File: src/rtl/serial_shift_add_mult_pkg.sv
// Shared definitions for the serial shift-and-add multiplier:
// FSM state encodings and the default operand width.
package serial_mult_pkg;

  localparam int MULT_N = 8;

  localparam logic [1:0] ST_IDLE = 2'd0;
  localparam logic [1:0] ST_RUN  = 2'd1;
  localparam logic [1:0] ST_DONE = 2'd2;

  typedef enum logic [1:0] {
    IDLE = ST_IDLE,
    RUN  = ST_RUN,
    DONE = ST_DONE
  } state_t;

endpackage

File: src/rtl/serial_shift_add_mult_if.sv
// Request/response bundle of the serial multiplier: operands and start in,
// busy/done status and the 2N-bit product out.
interface serial_shift_add_mult_if
  import serial_mult_pkg::*;
#(
  parameter int N = MULT_N
);

  logic           start;
  logic [N-1:0]   multiplicand;
  logic [N-1:0]   multiplier;
  logic           busy;
  logic           done;
  logic [2*N-1:0] product;

  modport master (
    output start, multiplicand, multiplier,
    input  busy, done, product
  );

  modport slave (
    input  start, multiplicand, multiplier,
    output busy, done, product
  );

endinterface

File: src/rtl/serial_shift_add_mult_cla_adder.sv
// N-bit carry-lookahead adder used by the multiplier's accumulate step.
// Each carry is formed from the generate/propagate terms rather than a ripple chain.
module cla_adder #(
  parameter int N = 8
) (
  input  logic [N-1:0] in1,
  input  logic [N-1:0] in2,
  input  logic         cin,
  output logic [N-1:0] sum,
  output logic         cout
);

  logic [N-1:0] g;
  logic [N-1:0] p;
  logic [N:0]   c;
  logic         t;

  assign g = in1 & in2;
  assign p = in1 ^ in2;

  // Carry into bit i+1 is the flattened lookahead expression over bits 0..i.
  always_comb begin
    t    = cin;
    c    = '0;
    c[0] = cin;
    for (int i = 0; i < N; i++) begin
      t = cin;
      for (int j = 0; j <= i; j++) begin
        t = g[j] | (p[j] & t);
      end
      c[i+1] = t;
    end
  end

  assign sum  = p ^ c[N-1:0];
  assign cout = c[N];

endmodule

File: src/rtl/serial_shift_add_mult.sv
// Sequential unsigned shift-and-add multiplier: one multiplier bit per clock,
// fixed N+1 cycle latency from accepted start to the done pulse.
module serial_shift_add_mult
  import serial_mult_pkg::*;
#(
  parameter int N = MULT_N
) (
  input logic                  clk,
  input logic                  rst_n,
  serial_shift_add_mult_if.slave bus
);

  localparam int CNT_W = $clog2(N);

  state_t           state;
  logic [N-1:0]     mcand_q;
  logic [2*N-1:0]   acc;
  logic [CNT_W-1:0] count;
  logic [N-1:0]     hi;
  logic [N-1:0]     lo;
  logic [N-1:0]     addend;
  logic [N-1:0]     sum;
  logic             cout;

  assign hi          = acc[2*N-1:N];
  assign lo          = acc[N-1:0];
  assign addend      = lo[0] ? mcand_q : '0;
  assign bus.product = acc;

  cla_adder #(.N(N)) u_cla (
    .in1  (hi),
    .in2  (addend),
    .cin  (1'b0),
    .sum  (sum),
    .cout (cout)
  );

  // Control and datapath in one register block; the adder carry becomes the
  // new top bit so the shifted accumulator never drops a bit.
  always_ff @(posedge clk or negedge rst_n) begin
    if (!rst_n) begin
      state    <= IDLE;
      bus.busy <= 1'b0;
      bus.done <= 1'b0;
      acc      <= '0;
      count    <= '0;
      mcand_q  <= '0;
    end else begin
      unique case (state)
        IDLE: begin
          bus.done <= 1'b0;
          if (bus.start) begin
            mcand_q  <= bus.multiplicand;
            acc      <= {{N{1'b0}}, bus.multiplier};
            count    <= '0;
            bus.busy <= 1'b1;
            state    <= RUN;
          end
        end
        RUN: begin
          acc   <= {cout, sum, lo[N-1:1]};
          count <= count + 1'b1;
          if (count == CNT_W'(N - 1)) begin
            bus.done <= 1'b1;
            state    <= DONE;
          end
        end
        DONE: begin
          bus.done <= 1'b0;
          bus.busy <= 1'b0;
          state    <= IDLE;
        end
        default: begin
          bus.done <= 1'b0;
          bus.busy <= 1'b0;
          state    <= IDLE;
        end
      endcase
    end
  end

endmodule

File: src/flat_wrapper.sv
// flat-port wrapper written by rule: the top's interface ports become plain ports
module serial_shift_add_mult_flat import serial_mult_pkg::*;
#(
  parameter int N = MULT_N
)
  (clk, rst_n, bus_start, bus_multiplicand, bus_multiplier, bus_busy, bus_done, bus_product);
  serial_shift_add_mult_if #(.N(N)) bus_i ();
  input logic clk;
  input logic rst_n;
  input wire logic [$bits(bus_i.start)-1:0] bus_start;
  input wire logic [$bits(bus_i.multiplicand)-1:0] bus_multiplicand;
  input wire logic [$bits(bus_i.multiplier)-1:0] bus_multiplier;
  output wire logic [$bits(bus_i.busy)-1:0] bus_busy;
  output wire logic [$bits(bus_i.done)-1:0] bus_done;
  output wire logic [$bits(bus_i.product)-1:0] bus_product;
  assign bus_i.start = bus_start;
  assign bus_i.multiplicand = bus_multiplicand;
  assign bus_i.multiplier = bus_multiplier;
  assign bus_busy = bus_i.busy;
  assign bus_done = bus_i.done;
  assign bus_product = bus_i.product;
  serial_shift_add_mult #(.N(N)) u_core (.clk(clk), .rst_n(rst_n), .bus(bus_i));
endmodule
File: config.mk
export PLATFORM = ihp-sg13g2
export DESIGN_NAME = serial_shift_add_mult_flat
export DESIGN_NICKNAME = d
export VERILOG_FILES = /design/src/rtl/serial_shift_add_mult_pkg.sv /design/src/rtl/serial_shift_add_mult_if.sv /design/src/rtl/serial_shift_add_mult_cla_adder.sv /design/src/rtl/serial_shift_add_mult.sv /design/src/flat_wrapper.sv
export SDC_FILE = /design/constraint.sdc
export NUM_CORES = 1
export LEC_CHECK = 0
export ABC_AREA = 1
export ABC_CLOCK_PERIOD_IN_PS = 1800
export BUFFER_PORTS_ARGS = -buffer_cell sg13g2_buf_2
export CAP_MARGIN = 20
export CORE_UTILIZATION = 54
export CTS_CLUSTER_DIAMETER = 50
export CTS_CLUSTER_SIZE = 8
export DETAILED_ROUTE_END_ITERATION = 8
export GPL_ROUTABILITY_DRIVEN = 0
export GPL_TIMING_DRIVEN = 1
export PLACE_DENSITY = 0.79
export SLEW_MARGIN = 30
export SYNTH_ARGS = -nofsm -noshare
export SYNTH_HDL_FRONTEND = slang
export SYNTH_SLANG_ARGS = --single-unit
File: constraint.sdc
create_clock -name clk -period 1.8 [get_ports clk]
set_input_delay 0.18 -clock clk [delete_from_list [all_inputs] [get_ports clk]]
set_output_delay 0.18 -clock clk [all_outputs]
set_load 0.01 [all_outputs]
==> reports/results.ini, run 1 <==
[setup_path]
crit_slowest_cell = dfrbpq_1
end_kind = register
reg2reg_from = u_core.bus.product[0]$_DFFE_PN0P_
startpoint_type = register
ff2ff_setup_slack_ns = 0.38
critPathTopFamily = simple AND/OR/NAND/NOR gates
path_depth = 16
path_max_fanout = 5
timing.rr.end = u_core.bus.product[15]$_DFFE_PN0P_
worstPathRequired_ns = 1.90
cp_num_buf_inv = 0
crit_path_cell_trace = nand3_1, o21ai_1, nand2_2, nand2_2, nand2_2, nand2_2, nand2_2, nand2_2, nand2_2, nand2_2, nand2_2, nand2_2, nand2_2, nand2_2, nand2_2, nand2_2
crit_start = u_core.bus.product[0]$_DFFE_PN0P_
slowest_delay_ns = 0.22
arrival_ns = 1.52
r2r_cells = 16
cp_common_cell = nand2_2
worst-setup-path-type = reg -> reg

[clocking]
tritoncts = built
cts_resized = 0
clk_path_buf_depth = 2
hold_buffers = 0
clock_tree.root_cell = buf_4
path_clk_slew_ns = 0.04
clk-insertion-delay-late_ns = 0.21
cts.sinks = 31
cts_setup_buffers = 0
cts_buffers = 9
ctsHtreeMaxLevel = 3

[logic_synthesis]
yosysSeqAreaShare = 0.550
ys_warn_count = 1
synth_common_cells = 31 x dfrbpq_1, 21 x o21ai_1, 20 x nand2_1
syn_inst = 169
synth_cell_types = 18
synth-main-ff-cell = dfrbpq_1
ys_ff_latch = 31
synth.area.top_cells = dfrbpq_1 55%, o21ai_1 6.9%, nand2_2 5.5%, nand2_1 5.3%, mux2_1 4.6%
synth_area_leader_cell = dfrbpq_1
syn_avg_cell_area_sq_um = 16.3
synth_most_common_cell = dfrbpq_1
synth_nets = 188
post-synth-top-area-fraction = 0.550
synth_area_sq_mm = 0.00276

[layout]
finalNonFillerCells = 223
fillerInstances = 238
areaGrowthSynthToFinish_pct = 18.7
fin_nets = 243
stdcell_area_sq_mm = 0.00328
drive_gt1_frac = 0.265
antenna_cells = 0

[power]
p_seq_frac = 0.528
swShare = 0.306
p_clk_frac = 0.114
switching_power_uw = 911
p_int_uw = 2070
vdd_drop_max_v = 0.0106
comb_power_share = 0.359
p_leak_uw = 0.117
power_density_mw_per_mm2 = 909

[sta]
grt_setup_unrepaired = no
tightest_slew_ns = 0.283
hold_viol_final = 0
setup-violations-final = 0
max_clock_freq_ghz = 0.706
holdWs_ns = 0.130
min_period_over_period = 0.787
slew_headroom = 0.887
fin_tns_setup_ns = 0
finalClockSkew_ns = 0.00329
timing.final.crit_period_ns = 1.42
drv_fanout = 0
drv_slew = 0

[outcome]
status = complete, no violations

[global_routing]
globalRoute.totalOverflow = 0
antenna_found_initial = 0
grt_pass1_wl_mm = 8.16
grt_max_degree = 9
grt_pass1_vias = 1331
grt_use_total = 0.0686

[route]
avgViaCountPerCell = 5.70
vias = 1272
drt_iter0_markers = 84
drtAntennaViolNets = 0
wl_per_cell_um = 22.4
totalWireLength_mm = 5.00
drc = 0
dr.pass1.iters = 4

[min_path]
worstHoldEndpoint = u_core.mcand_q[0]$_DFFE_PN0P_
holdPathStages = 3
hp-class = in -> reg
hp-start = bus_multiplicand[0]

[place]
place_inst = 213
dpl.hpwl_mm = 3.86
io_buffers = 36
dpl_cell_area_sq_mm = 0.00314

[floorplan]
pin_count = 37
coreArea_sq_mm = 0.00483
dieArea_sq_mm = 0.0113
die_h_um = 107
die_w_um = 107
start_util = 0.571
n_tap_cell = 0
rows = 18

[flow_run]
maxCapViolCount = 0

-- layer usage --
| metal | wire length, um | GRT usage | up-vias |
|---|---|---|---|
| Metal1 | - | - | 698 |
| Metal2 | 2840 | 0.180 | 558 |
| Metal3 | 2090 | 0.104 | 16 |
| Metal4 | 65 | 0 | 0 |
| Metal5 | 0 | 0 | - |
-- layout make-up --
cell class,count,area [sq um],area share
multi-input combinational,117,1110,0.340
sequential,31,1520,0.463
timing repair buffer,50,428,0.131
inverter,15,81.6,0.0249
clock inverter,1,5.44,0.00166
clock buffer,9,131,0.0398
-- power by group through the flow --
stage / logic, uW / clock network, uW / registers [uW]
floorplan: 706 / 0 / 1590
global placement: 1040 / 0 / 1570
detailed placement: 1080 / 0 / 1580
CTS: 1080 / 347 / 1570
global route: 1210 / 375 / 1600
finish: 1070 / 339 / 1570
-- flip-flops by register name (all words and copies together), names as in the netlist --
signal	count
u_core.bus.product	16
u_core.state	2
u_core.bus.done	1
u_core.bus.busy	1
u_core.mcand_q	8
u_core.count	3
-- cells in the final DEF (no fill, tap or decap), drive strengths merged --
cell type and count:
a22oi 3, nand2 34, a21oi 13, nor3 1, xnor2 1, o21ai 21
dfrbpq 31, nand2b 1, buf 59, nor2 14, inv 16, nor2b 5
and2 1, a21o 4, nand3 12, mux2 7
-- cells by family after synthesis --
group	synth area share
buf+inv	0.0467
simple gates	0.210
flops	0.550
xor+xnor	0.00526
compound gates	0.142
mux	0.0460
-- worst max path at each step --
stage	end	slack, ns
finish	u_core.bus.product[15]$_DFFE_PN0P_	0.38
CTS	u_core.bus.product[15]$_DFFE_PN0P_	0.38
detailed placement	u_core.bus.product[15]$_DFFE_PN0P_	0.40
global placement	u_core.bus.product[15]$_DFFE_PN0P_	0.49
global route	u_core.bus.product[15]$_DFFE_PN0P_	0.24
floorplan	u_core.bus.product[15]$_DFFE_PN0P_	0.49
-- tightest hold or removal path, cell delays in order --
cell     delay, ns
buf_2         0.06
nand2_1       0.04
o21ai_1       0.04
-- stage by stage --
stage               setup WS [ns]  total power [uW]   util
finish                      0.383              2980  0.678
global route                0.239              3190  0.678
CTS                         0.383              3000  0.678
detailed placement          0.400              2650  0.650
global placement            0.488              2610  0.650
floorplan                   0.491              2290      -
Power figures use the tool's default switching activity.
==> run 2, diff against run 1 <==
ABC_CLOCK_PERIOD_IN_PS = 1300   (was 1800)
CORE_UTILIZATION = 49   (was 54)
PLACE_DENSITY = 0.75   (was 0.79)
clock period = 1.3 ns   (was 1.8 ns; I/O delays follow)
==> reports/results.ini, run 2 (synthesized netlist as in run 1, its figures left out) <==
[floorplan]
coreArea_sq_mm = 0.00534  ; was 0.00483 sq mm
start_util = 0.517  ; was 0.571
pin_count = 37  ; unchanged
rows = 19  ; was 18
dieArea_sq_mm = 0.0121  ; was 0.0113 sq mm
n_tap_cell = 0  ; unchanged
die_w_um = 110  ; was 107 um
die_h_um = 110  ; was 107 um

[setup_path]
arrival_ns = 1.41  ; was 1.52 ns
startpoint_type = register  ; unchanged
worst-setup-path-type = reg -> reg  ; unchanged
path_max_fanout = 6  ; was 5
end_kind = register  ; unchanged
r2r_cells = 15  ; was 16
worstPathRequired_ns = 1.39  ; was 1.90 ns

[sta]
slew_headroom = 0.910  ; was 0.887
max_clock_freq_ghz = 0.757  ; was 0.706 GHz
drv_slew = 0  ; unchanged
setup-violations-final = 3  ; was 0
tightest_slew_ns = 0.227  ; was 0.283 ns
drv_fanout = 0  ; unchanged
fin_tns_setup_ns = -0.0547  ; was 0 ns
min_period_over_period = 1.02  ; was 0.787
grt_setup_unrepaired = yes  ; was no
hold_viol_final = 0  ; unchanged
timing.final.crit_period_ns = 1.32  ; was 1.42 ns
finalClockSkew_ns = 0.00465  ; was 0.00329 ns
setup_ws_ns = -0.0204  ; was 0.383 ns

[layout]
largest_register_ffs = 16  ; unchanged
drive_gt1_frac = 0.256  ; was 0.265
fin_nets = 264  ; was 243
areaGrowthSynthToFinish_pct = 26.2  ; was 18.7%
fin_util = 0.652  ; was 0.678
antenna_cells = 0  ; unchanged
final_common_cell = buf_1  ; was buf_2
most-common-layout-cells = 39 x buf_1, 38 x buf_2, 29 x dfrbpq_1, 21 x o21ai_1, 20 x nand2_1  ; was 36 x buf_2, 31 x dfrbpq_1, 21 x o21ai_1, 20 x nand2_1, 16 x inv_1

[global_routing]
grt_pass1_wl_mm = 8.91  ; was 8.16 mm
grt_pass1_vias = 1430  ; was 1331
grt_use_total = 0.0669  ; was 0.0686
grt_max_degree = 9  ; unchanged
globalRoute.totalOverflow = 0  ; unchanged
antenna_found_initial = 0  ; unchanged

[place]
dpl.hpwl_mm = 4.03  ; was 3.86 mm
io_buffers = 36  ; unchanged

[route]
vias = 1411  ; was 1272
avgViaCountPerCell = 5.64  ; was 5.70
drtAntennaViolNets = 0  ; unchanged
totalWireLength_mm = 5.48  ; was 5.00 mm
drt_iter0_markers = 104  ; was 84
dr.pass1.iters = 4  ; unchanged
drc = 0  ; unchanged
wl_per_cell_um = 21.9  ; was 22.4 um

[power]
power_density_mw_per_mm2 = 1260  ; was 909 mW/mm^2
vdd_drop_max_v = 0.0118  ; was 0.0106 V
power.total_uw = 4400  ; was 2980 uW
p_leak_uw = 0.137  ; was 0.117 uW

[min_path]
holdPathStages = 2  ; was 3
hp-class = in -> reg  ; unchanged

[outcome]
status = finished with violations  ; was complete, no violations
violations = negative setup slack

[clocking]
tritoncts = built  ; unchanged
clock_tree.root_cell = buf_4  ; unchanged
clk-insertion-delay-late_ns = 0.21  ; about the same
cts_buffers = 9  ; unchanged
path_clk_slew_ns = 0.04  ; about the same
ctsHtreeMaxLevel = 3  ; unchanged
clk_path_buf_depth = 2  ; unchanged
cts.sinks = 31  ; unchanged
hold_buffers = 0  ; unchanged

[flow_run]
maxCapViolCount = 0  ; unchanged

run 2: changes by cell type in the layout (fill, tap and decap cells not counted), sizes merged:
cell  previous run  this run
buf             59        86
run 2: cell type report:
type,count,area [sq um]
Clock inverter,1,5.44
Inverter,15,81.6
Multi-Input combinational cell,117,1120
Clock buffer,15,174
Fill cell,269,1860
Timing Repair Buffer,71,584
Sequential cell,31,1520
run 2: final timing paths:
check / slack (ns) / start / endpoint
min in group asynchronous: 0.16 / rst_n / u_core.bus.busy$_DFFE_PN0P_
max: -0.02 / u_core.bus.product[0]$_DFFE_PN0P_ / u_core.bus.product[13]$_DFFE_PN0P_
max reg2reg: -0.02 / u_core.bus.product[0]$_DFFE_PN0P_ / u_core.bus.product[13]$_DFFE_PN0P_
max in group asynchronous: 0.84 / rst_n / u_core.mcand_q[3]$_DFFE_PN0P_
min reg2reg: 0.31 / u_core.bus.product[2]$_DFFE_PN0P_ / u_core.bus.product[2]$_DFFE_PN0P_
min: 0.11 / bus_multiplicand[6] / u_core.mcand_q[6]$_DFFE_PN0P_
run 2: worst max-delay path, stage by stage, from the launching register on:
cell and delay (ns):
dfrbpq_2 0.22, buf_1 0.09, nand3_1 0.13, nor2b_2 0.13, nand2_2 0.04, nand2_2 0.06, nand2_2 0.05, nand2_2 0.05
nand2_2 0.04, nand2_2 0.05, nand2_2 0.04, nand2_2 0.05, nand2_2 0.05, buf_1 0.07, nand2_1 0.04, o21ai_1 0.08
run 2: routing by layer:
metal / vias to the layer above / global-route usage / wire length, um
Metal1: 742 / - / -
Metal2: 613 / 0.179 / 2930
Metal3: 56 / 0.0970 / 2230
Metal4: 0 / 0.00278 / 322
Metal5: - / 0 / 0
run 2: power by group:
part	switching [uW]	internal [uW]
clock	241	307
combinational	904	751
sequential	229	1970
total	1370	3030
run 2: stage by stage:
stage          instances  instance area, sq um  worst slack (ns)  hold slack [ns]
4_1_cts              242                  3420           0.00211           0.0945
2_1_floorplan        169                  2760            0.0393            0.227
3_5_place_dp         217                  3170           -0.0263            0.293
6_report             250                  3490           -0.0204            0.106
5_1_grt              250                  3490            -0.143           0.0807
3_3_place_gp         217                  3170            0.0768            0.291
run 2: repair_timing:
| action | CTS | global route |
|---|---|---|
| endpoints found under the hold margin | 0 | 0 |
| endpoints found under the setup margin | 2 | 4 |
| gates cloned | 0 | 0 |
| pin swaps | 2 | 5 |
| setup buffers | 9 | 10 |
| gates resized for setup | 1 | 3 |
==> run 3, diff against run 2 <==
ABC_CLOCK_PERIOD_IN_PS = 1480   (was 1300)
CORE_UTILIZATION = 54   (was 49)
PLACE_DENSITY = 0.79   (was 0.75)
clock period = 1.48 ns   (was 1.3 ns; I/O delays follow)
==> reports/results.ini, run 3 (synthesized netlist as in run 1, its figures left out) <==
[outcome]
status = complete, no violations  ; was finished with violations

[power]
vdd_drop_max_v = 0.0113  ; was 0.0118 V
power.total_uw = 3690  ; was 4400 uW
p_leak_uw = 0.116  ; was 0.137 uW
power_density_mw_per_mm2 = 1120  ; was 1260 mW/mm^2

[floorplan]
start_util = 0.571  ; was 0.517
die_h_um = 107  ; was 110 um
rows = 18  ; was 19
n_tap_cell = 0  ; unchanged
coreArea_sq_mm = 0.00483  ; was 0.00534 sq mm
die_w_um = 107  ; was 110 um
dieArea_sq_mm = 0.0113  ; was 0.0121 sq mm
pin_count = 37  ; unchanged

[clocking]
ctsHtreeMaxLevel = 3  ; unchanged
tritoncts = built  ; unchanged
cts.sinks = 31  ; unchanged
path_clk_slew_ns = 0.04  ; about the same
clock_tree.root_cell = buf_4  ; unchanged
cts_buffers = 9  ; unchanged
clk_path_buf_depth = 2  ; unchanged
hold_buffers = 0  ; unchanged
clk-insertion-delay-late_ns = 0.22  ; was 0.21 ns

[global_routing]
grt_use_total = 0.0717  ; was 0.0669
grt_pass1_vias = 1352  ; was 1430
grt_pass1_wl_mm = 8.61  ; was 8.91 mm
globalRoute.totalOverflow = 0  ; unchanged
antenna_found_initial = 0  ; unchanged
grt_max_degree = 9  ; unchanged

[setup_path]
slowest_delay_ns = 0.21  ; was 0.22 ns
cp_num_buf_inv = 1  ; was 2
critPathTopFamily = simple AND/OR/NAND/NOR gates  ; unchanged
startpoint_type = register  ; unchanged
crit_slowest_cell = dfrbpq_2  ; unchanged
crit_path_cell_trace = buf_2, nand3_1, nor2b_2, nand2_2, nand2_2, nand2_2, nand2_2, nand2_2, nand2_2, nand2_2, nand2_2, nand2_2, nand2_2, nand2_2, nand2_2, nand2_2, nand2_2  ; was buf_1, nand3_1, nor2b_2, nand2_2, nand2_2, nand2_2, nand2_2, nand2_2, nand2_2, nand2_2, nand2_2, nand2_2, buf_1, nand2_1, o21ai_1
cp_common_cell = nand2_2  ; unchanged
worst-setup-path-type = reg -> reg  ; unchanged
path_max_fanout = 6  ; unchanged
worstPathRequired_ns = 1.59  ; was 1.39 ns
arrival_ns = 1.47  ; was 1.41 ns
end_kind = register  ; unchanged

[sta]
finalClockSkew_ns = 0.00456  ; was 0.00465 ns
timing.final.crit_period_ns = 1.36  ; was 1.32 ns
fin_tns_setup_ns = 0  ; was -0.0547 ns
max_clock_freq_ghz = 0.735  ; was 0.757 GHz
setup-violations-final = 0  ; was 3
setup_ws_ns = 0.119  ; was -0.0204 ns
hold_viol_final = 0  ; unchanged
drv_slew = 0  ; unchanged
min_period_over_period = 0.919  ; was 1.02
drv_fanout = 0  ; unchanged
slew_headroom = 0.908  ; was 0.910
tightest_slew_ns = 0.230  ; was 0.227 ns

[layout]
largest_register_ffs = 16  ; unchanged
areaGrowthSynthToFinish_pct = 19.5  ; was 26.2%
fin_nets = 245  ; was 264
most-common-layout-cells = 37 x buf_2, 30 x dfrbpq_1, 21 x o21ai_1, 20 x nand2_1, 16 x inv_1  ; was 39 x buf_1, 38 x buf_2, 29 x dfrbpq_1, 21 x o21ai_1, 20 x nand2_1
drive_gt1_frac = 0.276  ; was 0.256
final_common_cell = buf_2  ; was buf_1
fin_util = 0.683  ; was 0.652
finalNonFillerCells = 225  ; was 250
antenna_cells = 0  ; unchanged

[route]
drc = 0  ; unchanged
vias = 1314  ; was 1411
drt_iter0_markers = 76  ; was 104
wl_per_cell_um = 23.6  ; was 21.9 um
dr.pass1.iters = 4  ; unchanged
totalWireLength_mm = 5.31  ; was 5.48 mm
drtAntennaViolNets = 0  ; unchanged
avgViaCountPerCell = 5.84  ; was 5.64

[min_path]
hp-class = in -> reg  ; unchanged

[place]
io_buffers = 36  ; unchanged
dpl.hpwl_mm = 4.18  ; was 4.03 mm
place_inst = 214  ; was 217
dp_slack_ns = 0.0697  ; was -0.0263 ns

[flow_run]
maxCapViolCount = 0  ; unchanged

[run 3: worst paths after layout]
check | depth (start not counted) | slack (ns) | start | endpoint
setup reg to reg | 17 | 0.12 | u_core.bus.product[0]$_DFFE_PN0P_ | u_core.bus.product[15]$_DFFE_PN0P_
hold reg to reg | 2 | 0.31 | u_core.bus.busy$_DFFE_PN0P_ | u_core.bus.busy$_DFFE_PN0P_
setup / recovery | 17 | 0.12 | u_core.bus.product[0]$_DFFE_PN0P_ | u_core.bus.product[15]$_DFFE_PN0P_
min in group asynchronous | 1 | 0.17 | rst_n | u_core.bus.product[6]$_DFFE_PN0P_
max in group asynchronous | 2 | 1.01 | rst_n | u_core.bus.product[8]$_DFFE_PN0P_
hold / removal | 3 | 0.12 | bus_multiplicand[0] | u_core.mcand_q[0]$_DFFE_PN0P_
[run 3: layout make-up]
type | count | area [sq um]
fillers | 242 | 1530
flip-flops and latches | 31 | 1520
multi-input cells | 117 | 1120
repair buffers | 52 | 445
clock buffers | 9 | 131
inverters | 15 | 81.6
clock inverters | 1 | 5.44
[run 3: timing repair]
item,4_1_cts,5_1_grt
setup buffers,0,1
gates resized for setup,0,3
endpoints found under the setup margin,0,3
[run 3: report_power, final]
group	total, uW	switching, uW	internal [uW]
registers	1930	203	1730
logic	1350	761	584
clock network	413	189	224
total	3690	1150	2530
[run 3: through the flow]
step           hold slack (ns)  area, sq um
2_1_floorplan            0.245         2760
3_3_place_gp             0.282         3150
3_5_place_dp             0.291         3150
4_1_cts                  0.105         3290
5_1_grt                 0.0966         3300
6_report                 0.116         3300
[run 3: worst register-to-register path, stage by stage (launching register included)]
cell and delay (ns):
dfrbpq_2 0.21, buf_2 0.10, nand3_1 0.07, nor2b_2 0.14, nand2_2 0.08, nand2_2 0.06, nand2_2 0.06, nand2_2 0.04
nand2_2 0.06, nand2_2 0.05, nand2_2 0.06, nand2_2 0.04, nand2_2 0.07, nand2_2 0.04, nand2_2 0.06, nand2_2 0.04
nand2_2 0.05, nand2_2 0.03
[run 3: routing by layer]
| layer | global-route usage | routed length, um |
|---|---|---|
| Metal2 | 0.189 | 2990 |
| Metal3 | 0.107 | 2210 |
| Metal4 | 0.000868 | 121 |
| Metal5 | 0 | 0 |
